--- src/rtl/mem_bus_if.sv ---
// Single-ported memory bus between the fetch/data arbiter and memory.
// master: req/we/sel/addr/wdata/err out, rdata/ack in; slave: mirror.
interface mem_bus_if;
  logic        req;
  logic        we;
  logic [3:0]  sel;
  logic [31:0] addr;
  logic [31:0] wdata;
  logic [31:0] rdata;
  logic        ack;
  logic        err;

  modport master (
    output req, we, sel, addr, wdata, err,
    input  rdata, ack
  );

  modport slave (
    input  req, we, sel, addr, wdata, err,
    output rdata, ack
  );
endinterface

--- src/rtl/mem_port_arbiter.sv ---
// Shares one memory bus between IF fetches and MEM data accesses.
// Ports: clk, rst, if_* (fetch), mem_* (data), bus (mem_bus_if.master).
module mem_port_arbiter #(
  parameter int MAX_DBURST  = 4,
  parameter int TIMEOUT_CYC = 16
) (
  input  logic        clk,
  input  logic        rst,
  input  logic        if_req,
  input  logic [31:0] if_addr,
  output logic [31:0] if_rdata,
  output logic        if_stall,
  input  logic        mem_req,
  input  logic        mem_we,
  input  logic [3:0]  mem_sel,
  input  logic [31:0] mem_addr,
  input  logic [31:0] mem_wdata,
  output logic [31:0] mem_rdata,
  output logic        mem_stall,
  mem_bus_if.master   bus
);

  typedef enum logic [1:0] {
    IDLE,
    BUSY_IF,
    BUSY_D
  } state_t;

  localparam logic [3:0] BMAX  = 4'(MAX_DBURST);
  localparam logic [7:0] WLAST = 8'(TIMEOUT_CYC - 1);

  state_t      state;
  state_t      state_nx;
  logic [3:0]  burst;
  logic [7:0]  wcnt;
  logic        tmo;
  logic        done_if;
  logic        done_d;
  logic        grant_d;
  logic        grant_if;
  logic [31:0] rd_now;

  logic        req_q;
  logic        we_q;
  logic        err_q;
  logic [3:0]  sel_q;
  logic [31:0] addr_q;
  logic [31:0] wdata_q;
  logic [31:0] if_rd_q;
  logic [31:0] mem_rd_q;

  assign bus.req   = req_q;
  assign bus.we    = we_q;
  assign bus.sel   = sel_q;
  assign bus.addr  = addr_q;
  assign bus.wdata = wdata_q;
  assign bus.err   = err_q;

  always_ff @(posedge clk) begin
    if (rst) state <= IDLE;
    else     state <= state_nx;
  end

  always_comb begin
    state_nx = state;
    unique case (state)
      IDLE: begin
        unique case (1'b1)
          grant_d:  state_nx = BUSY_D;
          grant_if: state_nx = BUSY_IF;
          default:  state_nx = IDLE;
        endcase
      end
      BUSY_IF: if (done_if) state_nx = IDLE;
      BUSY_D:  if (done_d)  state_nx = IDLE;
      default: state_nx = IDLE;
    endcase
  end

  always_comb begin
    // ack beats a coincident timeout
    tmo      = !bus.ack && (wcnt == WLAST);
    done_if  = (state == BUSY_IF) && (bus.ack || tmo);
    done_d   = (state == BUSY_D)  && (bus.ack || tmo);
    grant_d  = (state == IDLE) && mem_req
             && !(if_req && (burst == BMAX));
    grant_if = (state == IDLE) && !grant_d && if_req;
    rd_now   = bus.ack ? bus.rdata : 32'h0;
    if_rdata  = done_if ? rd_now : if_rd_q;
    mem_rdata = done_d  ? rd_now : mem_rd_q;
    if_stall  = if_req  && !done_if;
    mem_stall = mem_req && !done_d;
  end

  always_ff @(posedge clk) begin
    if (rst) begin
      req_q    <= 1'b0;
      we_q     <= 1'b0;
      err_q    <= 1'b0;
      sel_q    <= 4'h0;
      addr_q   <= 32'h0;
      wdata_q  <= 32'h0;
      if_rd_q  <= 32'h0;
      mem_rd_q <= 32'h0;
      burst    <= 4'h0;
      wcnt     <= 8'h0;
    end else begin
      err_q <= 1'b0;
      if (grant_d) begin
        req_q   <= 1'b1;
        we_q    <= mem_we;
        sel_q   <= mem_sel;
        addr_q  <= mem_addr;
        wdata_q <= mem_wdata;
      end else if (grant_if) begin
        req_q   <= 1'b1;
        we_q    <= 1'b0;
        sel_q   <= 4'hF;
        addr_q  <= if_addr;
        wdata_q <= 32'h0;
      end
      if (done_if || done_d) begin
        req_q <= 1'b0;
        err_q <= tmo;
      end
      if (done_if) if_rd_q  <= rd_now;
      if (done_d)  mem_rd_q <= rd_now;
      // IDLE holds it at zero so every BUSY entry starts from 0
      if (state == IDLE || done_if || done_d)
        wcnt <= 8'h0;
      else
        wcnt <= wcnt + 8'h1;
      if (!if_req || done_if)
        burst <= 4'h0;
      else if (done_d && burst != BMAX)
        burst <= burst + 4'h1;
    end
  end

endmodule
--- src/flat_wrapper.sv ---
// flat-port wrapper written by rule: the top's interface ports become plain ports
module mem_port_arbiter_flat 
#(
  parameter int MAX_DBURST  = 4,
  parameter int TIMEOUT_CYC = 16
)
  (clk, rst, if_req, if_addr, if_rdata, if_stall, mem_req, mem_we, mem_sel, mem_addr, mem_wdata, mem_rdata, mem_stall, bus_req, bus_we, bus_sel, bus_addr, bus_wdata, bus_err, bus_rdata, bus_ack);
  mem_bus_if bus_i ();
  input  logic clk;
  input  logic rst;
  input  logic if_req;
  input  logic [31:0] if_addr;
  output logic [31:0] if_rdata;
  output logic if_stall;
  input  logic mem_req;
  input  logic mem_we;
  input  logic [3:0] mem_sel;
  input  logic [31:0] mem_addr;
  input  logic [31:0] mem_wdata;
  output logic [31:0] mem_rdata;
  output logic mem_stall;
  output wire logic [$bits(bus_i.req)-1:0] bus_req;
  output wire logic [$bits(bus_i.we)-1:0] bus_we;
  output wire logic [$bits(bus_i.sel)-1:0] bus_sel;
  output wire logic [$bits(bus_i.addr)-1:0] bus_addr;
  output wire logic [$bits(bus_i.wdata)-1:0] bus_wdata;
  output wire logic [$bits(bus_i.err)-1:0] bus_err;
  input wire logic [$bits(bus_i.rdata)-1:0] bus_rdata;
  input wire logic [$bits(bus_i.ack)-1:0] bus_ack;
  assign bus_req = bus_i.req;
  assign bus_we = bus_i.we;
  assign bus_sel = bus_i.sel;
  assign bus_addr = bus_i.addr;
  assign bus_wdata = bus_i.wdata;
  assign bus_err = bus_i.err;
  assign bus_i.rdata = bus_rdata;
  assign bus_i.ack = bus_ack;
  mem_port_arbiter #(.MAX_DBURST(MAX_DBURST), .TIMEOUT_CYC(TIMEOUT_CYC)) u_core (.clk(clk), .rst(rst), .if_req(if_req), .if_addr(if_addr), .if_rdata(if_rdata), .if_stall(if_stall), .mem_req(mem_req), .mem_we(mem_we), .mem_sel(mem_sel), .mem_addr(mem_addr), .mem_wdata(mem_wdata), .mem_rdata(mem_rdata), .mem_stall(mem_stall), .bus(bus_i));
endmodule
--- config.mk ---
export PLATFORM = asap7
export DESIGN_NAME = mem_port_arbiter_flat
export DESIGN_NICKNAME = d
export VERILOG_FILES = /design/src/rtl/mem_bus_if.sv /design/src/rtl/mem_port_arbiter.sv /design/src/flat_wrapper.sv
export SDC_FILE = /design/constraint.sdc
export NUM_CORES = 1
export LEC_CHECK = 0
export CORE_ASPECT_RATIO = 1.25
export CORE_MARGIN = 1.5
export CORE_UTILIZATION = 46
export CORNER = TC
export DETAILED_ROUTE_END_ITERATION = 10
export DONT_BUFFER_PORTS = 1
export PLACE_DENSITY_LB_ADDON = 0.15
export SLEW_MARGIN = 20
export SYNTH_ARGS = -nofsm -noshare
export SYNTH_HDL_FRONTEND = slang
export SYNTH_SLANG_ARGS = --single-unit
export TNS_END_PERCENT = 30
--- constraint.sdc ---
# times in ps, capacitances in fF
create_clock -name clk -period 255 [get_ports clk]
set_input_delay 38.25 -clock clk [delete_from_list [all_inputs] [get_ports clk]]
set_output_delay 38.25 -clock clk [all_outputs]
set_load 2 [all_outputs]
### After elaboration in Yosys (flattened, before gate mapping)

Cells that the tools add are included.

* add/subtract/negate cells: 2
* equal/unequal tests: 7
* mux-type cells: 17
* bitwise logic cells: 1
* reduce and logical (&&, ||, !) cells: 29

Operators by type and width (count)
* $mux W32: 7
* $logic_and A1 B1 Y1: 11
* $add A8 B1 Y8 const B: 1
* $eq A8 B4 Y1 const B: 1
* $mux W4: 2
* $reduce_or A2 Y1: 4
* $logic_not A1 Y1: 6
* $pmux W2 S3: 1
* $logic_or A1 B1 Y1: 5
* $add A4 B1 Y4 const B: 1
* $eq A4 B3 Y1 const B: 1
* $mux W1: 4
* $mux W2: 2
* $ne A2 B1 Y1 const B: 2
* $ne A4 B3 Y1 const B: 1
* $pmux W2 S2: 1
* $eq A2 B1 Y1 const B: 1
* $eq A2 B2 Y1 const B: 1
* $logic_not A2 Y1: 1
* $reduce_and A2 Y1: 1
* $reduce_bool A2 Y1: 1
* $not A1 Y1: 1

* flip-flop bits (word level): 149
* input bits: 138
* output and inout bits: 137
* word-level logic and storage cells: 67

### Logic depth before layout (Yosys ltp)

Gate-level depths: netlist of the first run.

* depth in word-level cells: 9
* gate-level depth with buffers: 7
* depth with buffers taken out: 4

### Worst setup path after synthesis of the first run

No wires, ideal clock.

* path kind: reg-to-output
* start point: register u_core.wcnt[4]
* end point: output port mem_rdata[22]
* data arrival time: 231.6 ps
* required time: 216.8 ps
* slack: -14.8 ps
* stages on the path, launching flop included: 6
* buffers on the path: 1
* path through: DFFHQNx1 AND4x1 AO31x2 NAND2x1 BUFx2 AO32x1

* cells in the longest elaborated chain, start to end: 5

RTL lines
* from (decl): RTL line mem_port_arbiter.sv:35 `logic [7:0] wcnt;`
* from (signal assigned): RTL line mem_port_arbiter.sv:132 `wcnt <= wcnt + 8'h1;`
* $eq A8 B4 Y1: RTL line mem_port_arbiter.sv:82 `tmo = !bus.ack && (wcnt == WLAST);`
* $logic_and A1 B1 Y1: RTL line mem_port_arbiter.sv:82
* $logic_or A1 B1 Y1: RTL line mem_port_arbiter.sv:84 `done_d = (state == BUSY_D) && (bus.ack || tmo);`
* $logic_and A1 B1 Y1: RTL line mem_port_arbiter.sv:84
* $mux W32
* to (decl): RTL line flat_wrapper.sv:20 `output logic [31:0] mem_rdata;`

Every way passes these cells.

### Final worst setup path of the first run

* start point: register u_core.wcnt[6]
* end point: output port mem_rdata[6]

The elaborated chain is that of the path after synthesis.

==> results of run 1 <==
## state kept, by name, indices dropped and copies added (netlist names)
register	flops
u_core.burst	4
u_core.bus.addr	32
u_core.bus.err	1
u_core.bus.req	1
u_core.bus.sel	4
u_core.bus.wdata	32
u_core.bus.we	1
u_core.if_rd_q	32
u_core.mem_rd_q	32
u_core.state	2
u_core.wcnt	8
## layout make-up
| class | count | area share |
|---|---|---|
| Inverter | 142 | 0.04850 |
| Timing Repair Buffer | 392 | 0.2365 |
| Tap cell | 116 | 0.02635 |
| Clock inverter | 11 | 0.01601 |
| Sequential cell | 149 | 0.3386 |
| Multi-Input combinational cell | 336 | 0.3007 |
| Clock buffer | 21 | 0.03339 |
## worst register-to-register path: cells and delay by family, from the launching register on
family / cells / stage delay (ps)
buffers and inverters: 2 / 64
DFF: 1 / 63
AOI/OAI and AO/OA: 2 / 72
and+or+nand+nor: 2 / 56
## final timing paths
kind                               end  slack, ps
setup reg to reg   u_core.bus.addr[30]        -10
hold reg to reg         u_core.bus.req         61
hold / removal    u_core.bus.wdata[14]          6
setup / recovery          mem_rdata[6]        -82
## kinds of logic after synthesis
kind of cell / share of synthesized area
buffers and inverters: 0.1276
and+or+nand+nor: 0.07784
DFF: 0.4630
AOI/OAI and AO/OA: 0.3247
xor gates and xnor gates: 0.006837
## cells in the final DEF (no fill, tap or decap), drive strengths merged
master,instances
BUF,413
OA21,6
NAND2,17
OAI21,5
NOR2,35
AO31,1
CKINVDC,4
XOR2,4
AOI21,1
AO21,1
AOI211,1
OR5,1
AOI221,1
DFFHQN,149
AO221,32
OA22,1
AND3,11
OR4,3
AND2,10
AO32,161
INV,149
OR3,3
AND4,1
AND5,1
OA211,38
OA31,2
## power breakdown
part | leakage (nW) | total, mW | internal (mW) | switching [mW]
clock network | 7.98 | 0.686 | 0.378 | 0.308
registers | 33.2 | 0.766 | 0.746 | 0.0201
logic | 70.4 | 0.324 | 0.160 | 0.164
total | 112 | 1.78 | 1.28 | 0.492
## routing by layer
layer | global-route usage | wire [um]
M3 | 0.1914 | 1336
M6 | 0 | 0
M5 | 0.03705 | 183
M4 | 0.05499 | 512
M2 | 0.2190 | 897
M7 | 0 | 0
## through the flow
stage / setup WS (ps) / power (mW) / TNS [ps] / hold slack [ps]
2_1_floorplan: -9.745 / 0.9907 / -1010 / 32.96
3_3_place_gp: 7.842 / 1.005 / 0 / 34.99
3_5_place_dp: 4.004 / 1.008 / 0 / 35.07
4_1_cts: -81.40 / 1.732 / -5195 / -32.28
5_1_grt: -92.79 / 1.820 / -6244 / -0.6001
6_report: -81.52 / 1.777 / -5103 / 6.394
## timing repair
| item | in CTS | in global routing |
|---|---|---|
| setup buffers | 3 | 1 |
| hold buffers | 165 | 182 |
| cloned | 0 | 0 |
| setup endpoints to repair | 81 | 172 |
| pin swaps | 35 | 45 |
| endpoints found under the hold margin | 148 | 71 |
| gates resized for setup | 4 | 5 |
==> out/summary.txt, run 1 <==
crit path kind: flop to primary output
failing checks: setup timing
Clock Pin Slew Worst Setup and Hold Paths: 17 ps
clock buffer depth: 2
Netlist cell types: 28
Area contributors post-synth: DFFHQNx1 (46%), AO32x1 (20%), INVx1 (6.6%)
Crit path max-delay family: compound AO/OA/AOI/OAI gates
total of max-cap violations: 0
Slew Limit Fails: 0
critical path depth: 5
Total Routed Length: 2930 um
Hold Path Stages: 4
core footprint: 199.6 um2
crit end category: primary output
Seq/Total Area, Yosys: 0.4630
TritonCTS Sinks: 149
crit-path max cell delay: 55 ps
vias after detailed routing: 8,936
P_leak: 111.6 nW
Synth async-reset ratio: 0
area leader, netlist: DFFHQNx1
TritonCTS clock tree: built
io pins: 275
min Tclk post-route: 336.5 ps
Cell Rows: 58
peak supply drop: 5.554 mV
CP Cell Sequence: AND4x1 > AO31x2 > NAND2x2 > BUFx6f > AO32x1
# port buffers: 0
detailed-router iteration count before antenna repair: 5
gr ovfl total: 0
post-route ant nets: 0
worst-path maximum fanout: 15
ANT cells: 0
Synth Area per Inst: 0.1342 um2
share of cells above drive strength 1: 0.4681
Least-Margin Pin Slew: 164.5 ps
Starting Density: 0.4702
Avg Vias per Cell: 7.657
fin cells: 1,167
Mapped Cells: 699
Tcrit/Tclk final: 1.320
crit start category: flop
multi-input logic area: 38.61 um2
register area: 43.46 um2
FF+latch count, synth: 149
R2R depth: 6
vias in the first global route: 7,291
Fmax achieved: 2.972 GHz
CTS Root Cell: BUFx4
Cell Area, Synth: 93.84 um2
placed cells: 784
cts bufs inserted: 17
CP arrival: 298 ps
global-route wire length before repair: 3940 um
final hold vios: 0
origin of the critical flop-to-flop path: u_core.state[1]
Rel. slew slack: 0.4858
largest net degree at the start of global routing: 67
top-area cell type share of the netlist area: 0.4630
Die ar.: 299.2 um2
routed length per instance: 2.511 um
Worst EP required: 217 ps
H-tree levels: 4
Synth Flop Type: DFFHQNx1
count leader, synth: AO32x1
Slowest cell on crit path: DFFHQNx1
Hold Startpoint: mem_wdata[14]
Critical Path Source: u_core.wcnt[6]
Hold Path Class: input pin to flop
status: finished, violations left
Post-Route Utilization: 0.6433
# DRC: 0
synth warn: 1
GRT Overall Usage: 0.1019
final setup margin: -81.52 ps
1st-iter DRT viols: 408
most frequent cells after synthesis: AO32x1 (161), DFFHQNx1 (149), INVx1 (142)
Final Instance Area: 128.4 um2
Layout fillers: 883
area delta synth->final: 36.81%
HPWL after DPL: 1738 um
Cell Pwr Density: 13,840 mW/mm2
# setup viols final: 78
final-stage net count: 1,176
Die Height: 18.97 um
clk_skew: 5.625 ps
synthesized net count: 837
Final GP Congestion: 0.5528
RSZ-0062 raised after global routing: true
Clk Latency, worst-skew pair: 84 ps
Buffers & Inverters on Critical Path: 1
area post-placement: 96.05 um2
DIE WIDTH: 15.77 um
Power figures use the tool's default switching activity.
==> inputs of run 2 (changes only) <==
Settings changed: GPL_TIMING_DRIVEN set to 0, PLACE_DENSITY set to 0.67, PLACE_DENSITY_LB_ADDON 0.15 to unset.
==> out/summary.txt, run 2 (same netlist as run 1, synthesis figures left out) <==
status: finished, violations left (unchanged)
failing checks: setup timing (unchanged)
CP arrival: 306 ps (was 298 ps)
Avg Vias per Cell: 7.886 (was 7.657)
worst-path maximum fanout: 10 (was 15)
final-stage net count: 1,207 (was 1,176)
Die Height: 18.97 um (unchanged)
Least-Margin Pin Slew: 79.54 ps (was 164.5 ps)
P_leak: 114.1 nW (was 111.6 nW)
global-route wire length before repair: 4102 um (was 3940 um)
Cell Pwr Density: 14,240 mW/mm2 (was 13,840 mW/mm2)
# port buffers: 0 (unchanged)
clock buffer depth: 2 (unchanged)
Final GP Congestion: 0.5739 (was 0.5528)
commonest non-fill, non-tap cell in the layout: BUFx2 (unchanged)
placed cells: 815 (was 784)
crit end category: primary output (unchanged)
Hold Path Class: input pin to flop (unchanged)
HPWL after DPL: 1972 um (was 1738 um)
commonest cells after routing, fill and taps aside: BUFx2 (391), AO32x1 (161), DFFHQNx1 (148) (was BUFx2 (347), AO32x1 (161), DFFHQNx1 (148))
# setup viols final: 149 (was 78)
# DRC: 0 (unchanged)
M3 WL post-DR: 1505 um (was 1336 um)
Clock Pin Slew Worst Setup and Hold Paths: 17 ps (about the same)
total power: 1.869 mW (was 1.777 mW)
core footprint: 199.6 um2 (unchanged)
Cell Rows: 58 (unchanged)
Starting Density: 0.4702 (unchanged)
1st-iter DRT viols: 348 (was 408)
final hold vios: 0 (unchanged)
post-route ant nets: 0 (unchanged)
routed length per instance: 2.597 um (was 2.511 um)
H-tree levels: 4 (unchanged)
DIE WIDTH: 15.77 um (unchanged)
Critical Path Source: u_core.wcnt[6] (unchanged)
min Tclk post-route: 343.8 ps (was 336.5 ps)
Post-Route Utilization: 0.6575 (was 0.6433)
ANT cells: 0 (unchanged)
Worst EP required: 217 ps (about the same)
crit path kind: flop to primary output (unchanged)
length of routed wiring on M2: 910 um (was 897 um)
Rel. slew slack: 0.7514 (was 0.4858)
gr ovfl total: 0 (unchanged)
Tcrit/Tclk final: 1.348 (was 1.320)
Hold Startpoint: if_req (was mem_wdata[14])
TritonCTS clock tree: built (unchanged)
Die ar.: 299.2 um2 (unchanged)
CP Cell Sequence: AND4x1 > AO31x2 > NAND2x2 > BUFx6f > AO32x1 (unchanged)
vias after detailed routing: 9,448 (was 8,936)
total of max-cap violations: 0 (unchanged)
origin of the critical flop-to-flop path: u_core.wcnt[0] (was u_core.state[1])
Fmax achieved: 2.908 GHz (was 2.972 GHz)
share of cells above drive strength 1: 0.4852 (was 0.4681)
final setup margin: -88.85 ps (was -81.52 ps)
crit start category: flop (unchanged)
clk_skew: 5.160 ps (was 5.625 ps)
Slew Limit Fails: 0 (unchanged)
GRT Overall Usage: 0.1062 (was 0.1019)
fin cells: 1,198 (was 1,167)
Total Routed Length: 3111 um (was 2930 um)
largest net degree at the start of global routing: 17 (was 67)
crit-path max cell delay: 57 ps (was 55 ps)
area delta synth->final: 39.84% (was 36.81%)
vias in the first global route: 7,732 (was 7,291)
CTS Root Cell: BUFx4 (unchanged)
detailed-router iteration count before antenna repair: 4 (was 5)
io pins: 275 (unchanged)
M4 WL: 489 um (was 512 um)
TritonCTS Sinks: 149 (unchanged)
RSZ-0062 raised after global routing: true (unchanged)
peak supply drop: 5.232 mV (was 5.554 mV)
Clk Latency, worst-skew pair: 85 ps (was 84 ps)
Slowest cell on crit path: DFFHQNx1 (unchanged)
cts bufs inserted: 17 (unchanged)
run 2: cell type report:
class                           count  area, um2
Clock inverter                     11      2.245
Multi-Input combinational cell    336      38.88
Inverter                          142      6.240
Fill cell                         815      68.35
Clock buffer                       21      4.753
Timing Repair Buffer              351      25.72
Sequential cell                   149      43.46
Tap cell                          116      3.383
Buffer                             72      6.532
run 2: final timing paths:
kind | to | slack, ps | depth (start not counted)
min reg2reg | u_core.bus.req | 61 | 1
max reg2reg | u_core.if_rd_q[21] | -43 | 7
min | u_core.bus.wdata[1] | 4 | 3
max | if_rdata[3] | -89 | 5
run 2: metal layers:
layer,track usage,share of wire,vias up
M2,0.2133,0.29,4840
M5,0.04945,0.066,0
M7,0,0,-
M1,-,-,3343
M6,0,0,0
M4,0.05459,0.16,201
M3,0.2055,0.48,1064
run 2: what timing repair did:
action | in CTS | in global routing
setup buffers | 9 | 0
hold endpoints to repair | 148 | 72
setup endpoints to repair | 197 | 202
resized for setup | 20 | 10
hold buffers | 172 | 170
pin swaps | 33 | 45
run 2: metrics by stage:
step           TNS (ps)  worst slack [ps]  area (um2)  hold slack [ps]
6_report          -8097            -88.85       131.2            3.589
5_1_grt           -9523            -99.67       131.2           0.1028
4_1_cts           -7918            -87.23       118.4           -32.39
3_5_place_dp      -3745            -31.83       97.57            35.07
3_3_place_gp      -3263            -30.23       97.57            34.91
2_1_floorplan     -1010            -9.745       94.19            32.96
run 2: worst max-delay path, delay by kind of cell (launching register included):
family                 cells  cell delay, ps
buffers and inverters      1              26
DFF                        1              57
and+or+nand+nor            2              59
AOI/OAI and AO/OA          2              75
run 2: power breakdown:
| part | switching (mW) | total [mW] | internal [mW] |
|---|---|---|---|
| Clock | 0.329 | 0.758 | 0.429 |
| Sequential | 0.0200 | 0.765 | 0.745 |
| Combinational | 0.178 | 0.346 | 0.168 |
| Total | 0.526 | 1.87 | 1.34 |
==> inputs of run 3 (changes only) <==
Settings changed: CORE_UTILIZATION 46 to 40, PLACE_DENSITY 0.67 to 0.58.
Clock period 255 ps to 413 ps, I/O delays scaled along.
==> out/summary.txt, run 3 (same netlist as run 1, synthesis figures left out) <==
Final GP Congestion: 0.5672 (was 0.5739)
GRT Overall Usage: 0.09608 (was 0.1062)
Die ar.: 336.1 um2 (was 299.2 um2)
RSZ-0062 raised after global routing: true (unchanged)
multi-input logic area: 38.48 um2 (was 38.88 um2)
worst-case hold path end point: u_core.wcnt[2] (was u_core.bus.wdata[1])
area delta synth->final: 25.16% (was 39.84%)
gr ovfl total: 0 (unchanged)
post-route ant nets: 0 (unchanged)
register area: 43.45 um2 (was 43.46 um2)
crit start category: flop (unchanged)
clk_skew: 7.486 ps (was 5.160 ps)
min Tclk post-route: 405.1 ps
crit-path max cell delay: 68 ps (was 57 ps)
crit path kind: flop to primary output (unchanged)
origin of the critical flop-to-flop path: u_core.wcnt[0] (unchanged)
area post-placement: 97.45 um2 (was 97.57 um2)
Cell Rows: 62 (was 58)
Hold Path Class: input pin to flop (unchanged)
R2R Setup Slk: 100 ps (was -43 ps)
Fmax achieved: 2.468 GHz
core footprint: 228.7 um2 (was 199.6 um2)
# setup viols final: 0 (was 149)
Die Height: 20.12 um (was 18.97 um)
critical path depth: 5 (unchanged)
final hold vios: 0 (unchanged)
TritonCTS Sinks: 149 (unchanged)
Slowest cell on crit path: DFFHQNx1 (unchanged)
vias after detailed routing: 8,378 (was 9,448)
Worst EP required: 351 ps (was 217 ps)
1st-iter DRT viols: 322 (was 348)
# port buffers: 0 (unchanged)
worst-path maximum fanout: 10 (unchanged)
Starting Density: 0.4103 (was 0.4702)
Rel. slew slack: 0.7427 (was 0.7514)
CP Cell Sequence: AND4x1 > AO31x2 > NAND2x1 > BUFx2 > AO32x1 (was AND4x1 > AO31x2 > NAND2x2 > BUFx6f > AO32x1)
# DRC: 0 (unchanged)
largest net degree at the start of global routing: 17 (unchanged)
Hold WS: 3.816 ps (was 3.589 ps)
Buffers & Inverters on Critical Path: 1 (unchanged)
Avg Vias per Cell: 8.142 (was 7.886)
commonest non-fill, non-tap cell in the layout: BUFx2 (unchanged)
Hold Path Stages: 2 (was 3)
CTS Root Cell: BUFx4 (unchanged)
ANT cells: 0 (unchanged)
total of max-cap violations: 0 (unchanged)
commonest cells after routing, fill and taps aside: BUFx2 (231), AO32x1 (161), DFFHQNx1 (149) (was BUFx2 (391), AO32x1 (161), DFFHQNx1 (148))
Total Routed Length: 2829 um (was 3111 um)
Clk Latency, worst-skew pair: 86 ps (was 85 ps)
io pins: 275 (unchanged)
detailed-router iteration count before antenna repair: 4 (unchanged)
global-route wire length before repair: 4170 um (was 4102 um)
setup tns final: 0 ps (was -8097 ps)
HPWL after DPL: 2037 um (was 1972 um)
cts bufs inserted: 17 (unchanged)
vias in the first global route: 7,506 (was 7,732)
status: finished clean (was finished, violations left)
RR Endpoint: u_core.if_rd_q[12] (was u_core.if_rd_q[21])
P_leak: 100.1 nW (was 114.1 nW)
crit end category: primary output (unchanged)
Final Instance Area: 117.4 um2 (was 131.2 um2)
DIE WIDTH: 16.70 um (was 15.77 um)
Least-Margin Pin Slew: 82.34 ps (was 79.54 ps)
final-stage net count: 1,031 (was 1,207)
Cell Pwr Density: 9583 mW/mm2 (was 14,240 mW/mm2)
routed length per instance: 2.749 um (was 2.597 um)
H-tree levels: 4 (unchanged)
clock buffer depth: 2 (unchanged)
Clock Pin Slew Worst Setup and Hold Paths: 17 ps (about the same)
Layout fillers: 1,076 (was 815)
Tcrit/Tclk final: 0.9809
share of cells above drive strength 1: 0.3779 (was 0.4852)
peak supply drop: 4.660 mV (was 5.232 mV)
Hold Startpoint: rst (was if_req)
Slew Limit Fails: 0 (unchanged)
CP arrival: 343 ps (was 306 ps)
R2R depth: 7 (unchanged)
TritonCTS clock tree: built (unchanged)
Crit path max-delay family: compound AO/OA/AOI/OAI gates (unchanged)
## run 3: layout make-up
type	instances	share of cell area
Inverter	142	0.05289
Clock inverter	10	0.01688
Tap cell	124	0.03079
Timing Repair Buffer	175	0.1089
Multi-Input combinational cell	336	0.3276
Buffer	72	0.04941
Sequential cell	149	0.3700
Clock buffer	21	0.04358
## run 3: stage by stage
step,power [mW],util,cells,worst slack (ps)
finish,1.125,0.5135,1029,7.894
global route,1.151,0.5135,1029,-1.223
CTS,1.125,0.5041,1001,0.9664
detailed placement,0.6321,0.4261,823,89.44
global placement,0.6305,0.4261,823,90.13
floorplan,0.6107,-,699,119.5
## run 3: per-layer routing
metal | routed length [um] | global-route usage | vias up
M7 | 0 | 0 | -
M5 | 174 | 0.03470 | 0
M1 | - | - | 2990
M4 | 456 | 0.05570 | 160
M3 | 1291 | 0.1845 | 818
M2 | 906 | 0.1972 | 4410
M6 | 0 | 0 | 0
## run 3: how the worst max path moves through the flow
stage | slack [ps] | to | from
finish | 8 | if_rdata[4] | u_core.wcnt[6]
global route | -1 | if_rdata[3] | u_core.wcnt[6]
CTS | 1 | mem_rdata[29] | u_core.wcnt[5]
detailed placement | 89 | mem_rdata[29] | u_core.wcnt[4]
global placement | 90 | mem_rdata[28] | u_core.wcnt[4]
floorplan | 119 | mem_rdata[22] | u_core.wcnt[4]
## run 3: what timing repair did
item / in CTS / in global routing
pin swaps: 0 / 0
cloned: 0 / 0
setup endpoints to repair: 19 / 58
setup buffers: 1 / 1
resized for setup: 0 / 4
hold endpoints to repair: 137 / 45
hold buffers: 146 / 27
## run 3: report_power, final
part | switching (mW) | internal (mW)
registers | 0.0121 | 0.460
logic | 0.0970 | 0.0791
clock network | 0.194 | 0.283
total | 0.303 | 0.822
